[src/rtl/rgb_frame_checksum.sv]
// Streams the RGB frame region out of SRAM and folds it into a Fletcher-style {sum2, sum1} checksum.
// Optional golden compare on the match output is enabled with `define CHECKSUM_COMPARE_EN.
module rgb_frame_checksum #(
   parameter logic [17:0] BASE_ADDR    = 18'd146944,
   parameter logic [17:0] NUM_WORDS    = 18'd115200,
   parameter int unsigned READ_LATENCY = 2,
   parameter logic [31:0] EXPECTED_SUM = 32'h0
) (
   input  logic        CLOCK_50_I,
   input  logic        resetn,
   input  logic        start,
   input  logic        abort,
   input  logic [15:0] SRAM_read_data,
   output logic [17:0] SRAM_address,
   output logic [15:0] SRAM_write_data,
   output logic        SRAM_we_n,
   output logic        busy,
   output logic        done,
   output logic [31:0] checksum,
   output logic [17:0] word_count,
   output logic        match
);

   localparam int unsigned AW = 18;
   localparam int unsigned DW = 16;

   typedef enum logic [1:0] {S_IDLE, S_READ, S_DRAIN, S_DONE} state_t;

   state_t                  state, next_state;
   logic [AW-1:0]           rd_cnt;
   logic [READ_LATENCY-1:0] vld_pipe;
   logic [DW-1:0]           sum1_nxt;
   logic                    last_addr_c, pipe_empty_c;
   logic                    frame_start_c, issue_c, acc_c, busy_d, done_d;

   assign SRAM_write_data = 16'd0;
   assign SRAM_we_n       = 1'b1;

   assign last_addr_c  = (rd_cnt == NUM_WORDS - 18'd1);
   assign pipe_empty_c = (vld_pipe == '0);
   assign sum1_nxt     = checksum[DW-1:0] + SRAM_read_data;

   // State register
   always_ff @(posedge CLOCK_50_I or negedge resetn) begin
      if (!resetn) state <= S_IDLE;
      else         state <= next_state;
   end

   // Next-state logic; abort overrides everything, including a same-cycle start
   always_comb begin
      next_state = state;
      if (abort) begin
         next_state = S_IDLE;
      end else begin
         case (state)
            S_IDLE:  if (start)        next_state = S_READ;
            S_READ:  if (last_addr_c)  next_state = S_DRAIN;
            S_DRAIN: if (pipe_empty_c) next_state = S_DONE;
            S_DONE:                    next_state = S_IDLE;
         endcase
      end
   end

   // Control decode
   always_comb begin
      frame_start_c = 1'b0;
      issue_c       = 1'b0;
      acc_c         = 1'b0;
      busy_d        = 1'b0;
      done_d        = 1'b0;
      if (!abort) begin
         frame_start_c = (state == S_IDLE) && start;
         issue_c       = (state == S_READ);
         acc_c         = vld_pipe[READ_LATENCY-1];
      end
      busy_d = (next_state == S_READ) || (next_state == S_DRAIN);
      done_d = (next_state == S_DONE);
   end

   // Address generation, read-valid delay line and checksum accumulation
   always_ff @(posedge CLOCK_50_I or negedge resetn) begin
      if (!resetn) begin
         SRAM_address <= BASE_ADDR;
         rd_cnt       <= '0;
         vld_pipe     <= '0;
         checksum     <= '0;
         word_count   <= '0;
         busy         <= 1'b0;
         done         <= 1'b0;
      end else begin
         busy <= busy_d;
         done <= done_d;

         if (abort) begin
            vld_pipe <= '0;
         end else begin
            vld_pipe[0] <= issue_c;
            for (int i = 1; i < int'(READ_LATENCY); i++) vld_pipe[i] <= vld_pipe[i-1];
         end

         if (frame_start_c) begin
            SRAM_address <= BASE_ADDR;
            rd_cnt       <= '0;
         end else if (issue_c && !last_addr_c) begin
            SRAM_address <= SRAM_address + 18'd1;
            rd_cnt       <= rd_cnt + 18'd1;
         end

         if (frame_start_c) begin
            checksum   <= '0;
            word_count <= '0;
         end else if (acc_c) begin
            checksum   <= {checksum[31:16] + sum1_nxt, sum1_nxt};
            word_count <= word_count + 18'd1;
         end
      end
   end

`ifdef CHECKSUM_COMPARE_EN
   // Golden compare captured as the final checksum enters S_DONE
   always_ff @(posedge CLOCK_50_I or negedge resetn) begin
      if (!resetn)                                        match <= 1'b0;
      else if (frame_start_c)                             match <= 1'b0;
      else if (state == S_DRAIN && next_state == S_DONE)  match <= (checksum == EXPECTED_SUM);
   end
`else
   logic unused_expected;
   assign unused_expected = ^EXPECTED_SUM;
   assign match           = 1'b0;
`endif

endmodule
[config.mk]
export PLATFORM = asap7
export DESIGN_NAME = rgb_frame_checksum
export DESIGN_NICKNAME = d
export VERILOG_FILES = /design/src/rtl/rgb_frame_checksum.sv
export SDC_FILE = /design/constraint.sdc
export NUM_CORES = 1
export LEC_CHECK = 0
export ABC_AREA = 1
export BUFFER_PORTS_ARGS = -buffer_cell BUFx2_ASAP7_75t_R
export CAP_MARGIN = 5
export CORE_MARGIN = 1
export CORE_UTILIZATION = 45
export CORNER = WC
export CTS_CLUSTER_SIZE = 25
export DETAILED_ROUTE_END_ITERATION = 10
export GPL_TIMING_DRIVEN = 0
export PLACE_DENSITY = 0.66
export SYNTH_ARGS = -nofsm -noshare
export SYNTH_HDL_FRONTEND = slang
export SYNTH_SLANG_ARGS = --single-unit
[constraint.sdc]
# times in ps, capacitances in fF
create_clock -name CLOCK_50_I -period 2580 [get_ports CLOCK_50_I]
set_input_delay 774 -clock CLOCK_50_I [delete_from_list [all_inputs] [get_ports CLOCK_50_I]]
set_output_delay 774 -clock CLOCK_50_I [all_outputs]
set_load 0.5 [all_outputs]
[Yosys cells after proc, flatten, opt, wreduce, memory -nomap -nowiden]
Cells that the tools add are included.
Storage, ports and cells
  latch bits: 0
  bits in read-only memories: 0
  memory bits (writable): 0
  bits of input ports: 20
  register bits after elaboration: 92
  memories kept: 0
Operators by class
  bitwise logic cells: 0
  add/subtract/negate cells: 5
  multiplexer cells: 17
  divide/modulo/power cells: 0
  shift operators: 0
  eq/ne operators: 7
  $lt $le $gt $ge: 0
  reduce and logical (&&, ||, !) cells: 8
  multiply operators: 0
Operators with widths (number)
  two-way mux 18 bit: 6
  two-way mux 32 bit: 2
  adder 18 x 1 -> 18 bit, second input constant: 3
  adder 16 bit: 2
  equality test 18 x 17 -> 1 bit, second input constant: 1
  two-way mux 2 bit: 5
  equality test 2 bit, second input constant: 4
  one-hot mux 2 bit (4 select lines): 1
  equality test 2 x 1 -> 1 bit, second input constant: 2
  zero test 2 bit: 2
  nonzero test 2 bit: 2
  two-way mux 1 bit: 3
  logical AND 1 bit: 2
  zero test 1 bit: 1
  logical OR 1 bit: 1

[Depth between registers and ports, before layout]
Gate-level depths: netlist of run 1.
  depth after elaboration: 6
  gate-level depth with buffers: 17

[Worst setup path before layout of run 1]
Ideal clock, no wire load.
  path kind: input port to flip-flop
  start: input port SRAM_read_data[0]
  end: register checksum[26]
  required time: 2539.6 ps
  setup slack: 1174.8 ps
  cell stages on the path: 15
  arrival: 1364.8 ps
  library setup time: 40.4 ps
  path buffers: 0
  cells stage by stage: INVx1 -> NOR2x1 -> FAx1 -> FAx1 -> INVx1 -> FAx1 -> INVx1 -> FAx1 -> AOI21x1 -> AOI21x1 -> INVx1 -> OAI21x1 -> AOI21x1 -> XOR2x2 -> OAI22x1
Between the ends
  word-level cells in the longest chain between the ends: 4
Ends and longest elaborated chain
  start: declaration: RTL line 13  | input logic [15:0] SRAM_read_data,
  adder 16 bit: RTL line 41  | assign sum1_nxt = checksum[DW-1:0] + SRAM_read_data;
  adder 16 bit: RTL line 113  | checksum <= {checksum[31:16] + sum1_nxt, sum1_nxt};
  two-way mux 32 bit: RTL line 112  | end else if (acc_c) begin
  two-way mux 32 bit: RTL line 109  | if (frame_start_c) begin
  end signal: assignment: RTL line 113
  end: declaration: RTL line 19  | output logic [31:0] checksum,
Every way passes these cells. The select of a mux whose other input is x is not followed.
A chain may end at the register's enable or synchronous reset.

[Final worst setup path of run 1]
Ends and elaborated chain as after synthesis.

==> flow_summary.toml, run 1 <==
[layout]
area_growth_pct = 16.6
final_common_cell = "INVx1"
nFillCells = 1314
finalNetCount = 1067
fin_area_um2 = 123
stdcell_count = 1160
final_cell_mix = "INVx1 (147), BUFx2 (127), TIEHIx1 (93)"
drive_gt1_share_pct = 26.0
diodes = 0

[timing]
hold_viol_final = 0
rsz0062_at_grt = "false"
setup_viol = 0
tns_ps = 0
period_needed_ps = 1403
max-slew-margin-rel_pct = 48.9
drv_slew = 0
fmax_mhz = 713
finalClockSkew_ps = 7.60
worstMarginPinSlew_ps = 163
finalCritPeriodShare_pct = 54.4

[logic_synthesis]
synth_top_area_cell = "DFFASRHQNx1"
syn-cell-area_um2 = 105
synth_area_leaders = "DFFASRHQNx1 (33%), NAND2x1 (6.9%), AOI21x1 (6.9%), OAI21x1 (6.9%), INVx1 (6.1%)"
synth_warnings = 1
synth_cells = 833
ys_types = 44
yosysSeqAreaShare_pct = 33.1
postSynth.asyncResetShare_pct = 100
synth_top_cell_area_share_pct = 33.1
avgSynthCellArea_um2 = 0.126
dominantRegCellSynth = "DFFASRHQNx1"
synth-seq-cells = 92

[clock_tree]
clk_latency_ps = 97
cts_tree = "built"
numCtsBuffers = 9
cts_buffer_depth = 2
h-tree-depth = 3
cts_resized = 0
cts-root-buf = "BUFx4"
hold_buffers = 0
cts.sinks = 92
clk_pin_slew_ps = 45
post-cts-setup-buffers = 0

[drt]
final_antenna_net_count = 0
routed_wl_mm = 2.17
vias = 7510
wl_per_cell_um = 1.87
drt_iter0_drc = 162
wl_m2_um = 851
drc = 0
via_per_inst = 6.47
dr.pass1.iters = 4
wl_m4_um = 118
wl_m3_mm = 1.13

[grt]
grt_pass1_vias = 7073
overflow = 0
gr-usage-all-layers_pct = 8.97
grt_start_max_net_pins = 36
grt_pass1_wl_mm = 3.48

[power_and_ir_drop]
vdd_ir_drop_max_uv = 395
p_per_area_nw_per_um2 = 727
total_power_uw = 89.3
p_leak_uw = 1.34

[min_path]
hold_class = "reg -> reg"
hp-start = "vld_pipe[0]"

[die]
die_x_um = 17.3
std_cell_rows = 56
dieArea_um2 = 299
fp.dieH_um = 17.3
initial_core_util_pct = 45.7
core_um2 = 230
io_pins = 108

[placed_design]
place_area_um2 = 120
dp.cells = 1144
gp_congestion = 0.577
port_buffers = 89
dp_hpwl_mm = 1.73

[run_status]
status = "complete, no violations"

[setup_path]
path_max_fanout = 3
endpoint_kind = "register"
worstSetupPathType = "in -> reg"
crit-reg2reg-launch = "checksum[1]"
start_kind = "primary input"
crit_required_ps = 2641
cp-startpoint = "SRAM_read_data[0]"
cp.arrival_ps = 1464

[run]
cap_violations = 0
flip-flops by register name (all words and copies together), names as in the netlist:
name / flops
state: 2
word_count: 18
rd_cnt: 18
vld_pipe: 2
busy: 1
SRAM_address: 18
checksum: 32
done: 1
where the power goes:
group	switching [uW]	leakage (uW)	internal (uW)
logic	22.2	1.13	15.9
registers	2.69	0.179	25.2
clock network	12.5	0.0340	9.38
total	37.4	1.34	50.5
final cells by class:
cell class | count | area (um^2) | share of cell area (%)
sequential | 92 | 34.9 | 28.4
buffer | 46 | 3.66 | 2.98
multi-input combinational | 531 | 59.3 | 48.3
timing repair buffer | 91 | 7.17 | 5.84
inverter | 162 | 7.39 | 6.02
tap | 112 | 3.27 | 2.66
tie | 110 | 4.81 | 3.92
clock buffer | 12 | 1.50 | 1.22
clock inverter | 4 | 0.846 | 0.689
cell families (layout without fill, tap and decap cells):
family	Yosys count	count (layout)	synth area share, %
DFF	92	92	33.1
xor gates and xnor gates	40	40	6.15
other	2	110	0.0831
and+or+nand+nor	261	261	24.4
buffers and inverters	208	315	10.5
adders and majority gates	6	6	1.02
AOI/OAI and AO/OA	224	224	24.7
worst paths after layout:
path                                    endpoint  slack [ps]  cells past startpoint
worst max-delay path                checksum[26]        1177                     16
worst min-delay path                 vld_pipe[1]          76                      1
worst max register to register      checksum[26]        1755                     14
worst min register to register       vld_pipe[1]          76                      1
max in group asynchronous       SRAM_address[13]        1714                      3
min in group asynchronous            checksum[0]         676                      1
synthesized netlist by cell type, drive strengths merged, types with 2 or more instances:
cell,n
INV,162
DFFASRHQN,92
NAND2,90
NOR2,84
AOI21,62
OAI21,62
BUF,46
AO21,36
XOR2,30
AND2,26
AND3,26
AO22,16
NAND3,15
OA21,13
AO32,12
OAI22,10
OR3,10
XNOR2,10
AOI211,5
AOI22,4
FA,4
OR4,3
AND4,2
MAJ,2
NOR3,2
OR2,2
per-stage QoR:
stage / setup WS [ps] / utilization (%) / hold WS, ps
detailed placement: 1074 / 52.3 / 84.8
global route: 1146 / 53.3 / 78.5
CTS: 1179 / 53.3 / 77.0
finish: 1177 / 53.3 / 75.8
global placement: 1075 / 52.0 / 82.5
floorplan: 1175 / - / 79.4
worst max-delay path, cell delays in order:
cell     delay, ps
BUFx2           31
INVx1           25
NOR2x1          25
FAx1           140
FAx1            65
INVx1           33
FAx1            48
INVx1           41
FAx1            54
AOI21x1         33
AOI21x1         38
INVx1           31
OAI21x1         31
AOI21x1         27
XOR2x2          46
OAI22x1         20
per-layer routing:
| metal | track usage, % | vias to the layer above | share of wire, % |
|---|---|---|---|
| M1 | - | 2943 | - |
| M7 | 0 | - | 0 |
| M2 | 20.3 | 4172 | 39 |
| M3 | 19.2 | 315 | 52 |
| M4 | 1.60 | 80 | 5.4 |
| M5 | 2.49 | 0 | 3.3 |
| M6 | 0 | 0 | 0 |
Note: power is estimated with default switching activity, not from simulation.
==> run 2, diff against run 1 <==
- PLACE_DENSITY: 0.66 -> 0.69
- clock period: 2580 -> 1125 ps (I/O delays scaled with it)
==> run 2 against run 1 <==
Net effect:
- sequential cell count unchanged
- sequential power increased by 130%
- clock power increased by 95%
- non-clock buffer count unchanged
- setup slack got worse by 1000 ps
- critical endpoint unchanged
- largest power group unchanged
==> flow_summary.toml, run 2 (synthesis gave the netlist of run 1 again) <==
[run_status]
status = "complete, no violations"

[grt]
gr-usage-all-layers_pct = 8.91
grt_pass1_wl_mm = 3.48
overflow = 0
grt_pass1_vias = 7110
grt_start_max_net_pins = 38

[clock_tree]
hold_buffers = 0
clk_latency_ps = 98
numCtsBuffers = 9
clk_pin_slew_ps = 40
h-tree-depth = 3
cts-root-buf = "BUFx4"
cts.sinks = 92
cts_tree = "built"
post-cts-setup-buffers = 0
cts_resized = 0
cts_buffer_depth = 2

[drt]
drt_iter0_drc = 158
routed_wl_mm = 2.14
via_per_inst = 6.51
final_antenna_net_count = 0
wl_per_cell_um = 1.85
drc = 0
dr.pass1.iters = 3
vias = 7549

[placed_design]
port_buffers = 89
place_area_um2 = 120
gp_congestion = 0.583
dp_hpwl_mm = 1.73

[timing]
worstMarginPinSlew_ps = 165
period_needed_ps = 964
finalClockSkew_ps = 8.47
rsz0062_at_grt = "false"
tns_ps = 0
hold_viol_final = 0
max-slew-margin-rel_pct = 48.5
finalCritPeriodShare_pct = 85.7
drv_slew = 0
holdWs_ps = 84.8
setup_viol = 0
fmax_mhz = 1040

[die]
core_um2 = 230
dieArea_um2 = 299
fp.dieH_um = 17.3
die_x_um = 17.3
initial_core_util_pct = 45.7
io_pins = 108
std_cell_rows = 56

[setup_path]
max_stage_delay_ps = 140
path_buf_inv = 5
crit_required_ps = 1184
crit_slowest_cell = "FAx1"
path_max_fanout = 3
cp.arrival_ps = 1023
endpoint_kind = "register"
worstSetupPathType = "in -> reg"
start_kind = "primary input"
crit_family = "adder cells"
crit_path_cell_trace = "BUFx2 > INVx1 > NOR2x1 > FAx1 > FAx1 > INVx1 > FAx1 > INVx1 > FAx1 > AOI21x1 > AOI21x1 > INVx1 > OAI21x1 > AOI21x1 > XOR2x2 > OAI22x1"

[power_and_ir_drop]
p_per_area_nw_per_um2 = 1600
total_power_uw = 195
vdd_ir_drop_max_uv = 578
p_leak_uw = 1.33

[min_path]
hold_class = "reg -> reg"

[layout]
area_growth_pct = 15.9
finalNetCount = 1067
largest_reg_flops = 32
diodes = 0
regMostFlops = "checksum"
final_cell_mix = "INVx1 (147), BUFx2 (130), TIEHIx1 (93)"
final_common_cell = "INVx1"
drive_gt1_share_pct = 26.0
fin_area_um2 = 122

[run]
cap_violations = 0
==> run 2: cell count changes in the layout (fill, tap and decap cells not counted) <==
cell,previous run,this run
BUFx2,127,130
INVx3,4,5
BUFx4,9,10
INVx5,0,1
BUFx10,2,0
BUFx4f,2,1
CKINVDCx5p33,2,0
INVx6,1,0
==> run 2: power by group <==
| group | switching, uW | internal, uW |
|---|---|---|
| clock | 26.1 | 16.8 |
| sequential | 6.07 | 57.9 |
| combinational | 50.7 | 36.5 |
| total | 82.9 | 111 |
==> run 2: final timing paths <==
kind,startpoint,endpoint,slack [ps],cells after the start
worst min-delay path,checksum[26],checksum[26],85,1
worst max-delay path,SRAM_read_data[0],checksum[26],161,16
max in group asynchronous,resetn,SRAM_address[9],697,3
min in group asynchronous,resetn,checksum[2],243,1
worst max register to register,checksum[1],checksum[26],301,14
worst min register to register,checksum[26],checksum[26],85,1
==> run 2: final cells by class <==
cell class	count	area, um^2
Fill cell	1311	108
Multi-Input combinational cell	531	59.3
Sequential cell	92	34.9
Inverter	162	7.39
Timing Repair Buffer	91	7.16
Tie cell	110	4.81
Buffer	46	3.66
Tap cell	112	3.27
Clock buffer	13	1.31
Clock inverter	3	0.262
==> run 2: per-stage QoR <==
| stage | utilization [%] | setup WS (ps) | std cells |
|---|---|---|---|
| floorplan | - | 156 | 941 |
| global placement | 52.0 | 58.8 | 1142 |
| detailed placement | 52.3 | 56.8 | 1144 |
| CTS | 53.0 | 160 | 1160 |
| global route | 53.0 | 130 | 1160 |
| finish | 53.0 | 161 | 1160 |
==> run 2: routing by layer <==
layer  global-route usage, %  vias to the layer above  wire length (um)
M6                         0                        0                 0
M3                      18.5                      340              1080
M5                      2.63                        0                74
M7                         0                        -                 0
M4                      1.72                       81               148
M1                         -                     2946                 -
M2                      20.6                     4182               839
==> run 2: worst register-to-register path, stage by stage (launching register included) <==
cell	delay, ps
DFFASRHQNx1	130
INVx2	44
FAx1	147
FAx1	66
INVx1	33
FAx1	49
INVx1	41
FAx1	54
AOI21x1	31
AOI21x1	37
INVx1	30
OAI21x1	30
AOI21x1	27
XOR2x2	47
OAI22x1	21
==> run 3, diff against run 2 <==
- PLACE_DENSITY: 0.69 -> 0.75
==> run 3 against run 2 <==
Net effect:
- clock skew fell by 0.11 ps
- die area unchanged
- critical path type unchanged
- hold slack got worse by 4.0 ps
- wire length decreased by 0.84%
==> flow_summary.toml, run 3 (synthesis gave the netlist of run 1 again) <==
[run_status]
status = "complete, no violations"

[min_path]
min_path_cells = 1
hp-start = "vld_pipe[0]"
hold_class = "reg -> reg"

[setup_path]
crit_required_ps = 1188
crit_slowest_cell = "FAx1"
worstSetupPathType = "in -> reg"
start_kind = "primary input"
path_max_fanout = 3
crit-reg2reg-launch = "checksum[1]"
endpoint_kind = "register"
critical_path_depth = 16
cp-startpoint = "SRAM_read_data[0]"
cp.arrival_ps = 1021
max_stage_delay_ps = 141
path_buf_inv = 5
r2r_cells = 14
crit_family = "adder cells"
crit_path_cell_trace = "BUFx2 > INVx1 > NOR2x1 > FAx1 > FAx1 > INVx1 > FAx1 > INVx1 > FAx1 > AOI21x1 > AOI21x1 > INVx1 > OAI21x1 > AOI21x1 > XOR2x2 > OAI22x1"

[power_and_ir_drop]
p_comb_share_pct = 43.8
seq_power_share_pct = 31.7
swShare_pct = 43.8
clock_power_share_pct = 24.5
intPower_uw = 112
p_per_area_nw_per_um2 = 1640
vdd_ir_drop_max_uv = 689
total_power_uw = 202
p_leak_uw = 1.34
p_switching_uw = 88.5

[die]
dieArea_um2 = 299
die_x_um = 17.3
std_cell_rows = 56
core_um2 = 230
initial_core_util_pct = 45.7
io_pins = 108
fp.dieH_um = 17.3

[drt]
drt_iter0_drc = 130
wl_per_cell_um = 1.83
dr.pass1.iters = 3
routed_wl_mm = 2.12
final_antenna_net_count = 0
drc = 0
via_per_inst = 6.54
vias = 7582

[timing]
tns_ps = 0
period_needed_ps = 958
max-slew-margin-rel_pct = 48.6
hold_viol_final = 0
finalClockSkew_ps = 8.36
fmax_mhz = 1040
setup_viol = 0
finalCritPeriodShare_pct = 85.2
rsz0062_at_grt = "false"
drv_slew = 0
worstMarginPinSlew_ps = 165
worst_slack_ps = 167

[clock_tree]
cts.sinks = 92
hold_buffers = 0
clk_latency_ps = 99
cts_buffer_depth = 2
post-cts-setup-buffers = 0
h-tree-depth = 3
numCtsBuffers = 9
cts-root-buf = "BUFx4"
cts_resized = 0
clk_pin_slew_ps = 51
cts_tree = "built"

[grt]
grt_start_max_net_pins = 38
grt_pass1_vias = 7168
grt_pass1_wl_mm = 3.42
gr-usage-all-layers_pct = 8.72
overflow = 0

[layout]
regMostFlops = "checksum"
area_growth_pct = 16.9
final_common_cell = "INVx1"
fin_area_um2 = 123
largest_reg_flops = 32
finalNetCount = 1067
final_cell_mix = "INVx1 (147), BUFx2 (127), TIEHIx1 (93)"
nFillCells = 1251
diodes = 0
drive_gt1_share_pct = 26.0

[placed_design]
dp_hpwl_mm = 1.70
place_area_um2 = 120
place_ws_ps = 58.5
port_buffers = 89
gp_congestion = 0.586

[run]
cap_violations = 0
## run 3: cell type report
cell class | instances | area [um^2] | share of cell area (%)
clock buffers | 10 | 1.12 | 0.912
inverters | 162 | 7.39 | 6.00
repair buffers | 91 | 7.16 | 5.81
tie cells | 110 | 4.81 | 3.91
well taps | 112 | 3.27 | 2.65
multi-input cells | 531 | 59.3 | 48.2
flip-flops and latches | 92 | 34.9 | 28.3
plain buffers | 46 | 3.66 | 2.97
clock inverters | 6 | 1.53 | 1.24
## run 3: metrics by stage
step                hold slack [ps]  cells  util, %
CTS                            81.1   1160     53.5
global placement               80.7   1142     52.0
floorplan                      79.4    941        -
global route                   84.6   1160     53.5
detailed placement             82.0   1144     52.3
finish                         80.8   1160     53.5
## run 3: per-layer routing
| metal | vias up | wire, um | GRT usage, % | part of all wire [%] |
|---|---|---|---|---|
| M1 | 2942 | - | - | - |
| M2 | 4214 | 804 | 19.8 | 38 |
| M3 | 349 | 1090 | 18.5 | 52 |
| M4 | 77 | 161 | 1.85 | 7.6 |
| M5 | 0 | 62 | 2.20 | 2.9 |
| M6 | 0 | 0 | 0 | 0 |
| M7 | - | 0 | 0 | 0 |
## run 3: final timing paths
kind | endpoint | slack [ps]
max in group asynchronous | SRAM_address[17] | 745
worst max-delay path | checksum[26] | 167
worst min register to register | vld_pipe[1] | 81
worst max register to register | checksum[26] | 305
min in group asynchronous | checksum[2] | 243
worst min-delay path | vld_pipe[1] | 81
## run 3: power groups by stage
stage / clock (uW) / combinational (uW) / sequential [uW]
finish: 49.5 / 88.4 / 64.1
global route: 52.4 / 93.8 / 64.6
CTS: 50.0 / 89.0 / 64.1
floorplan: 0 / 71.5 / 65.1
detailed placement: 0 / 88.7 / 65.7
global placement: 0 / 87.4 / 65.7
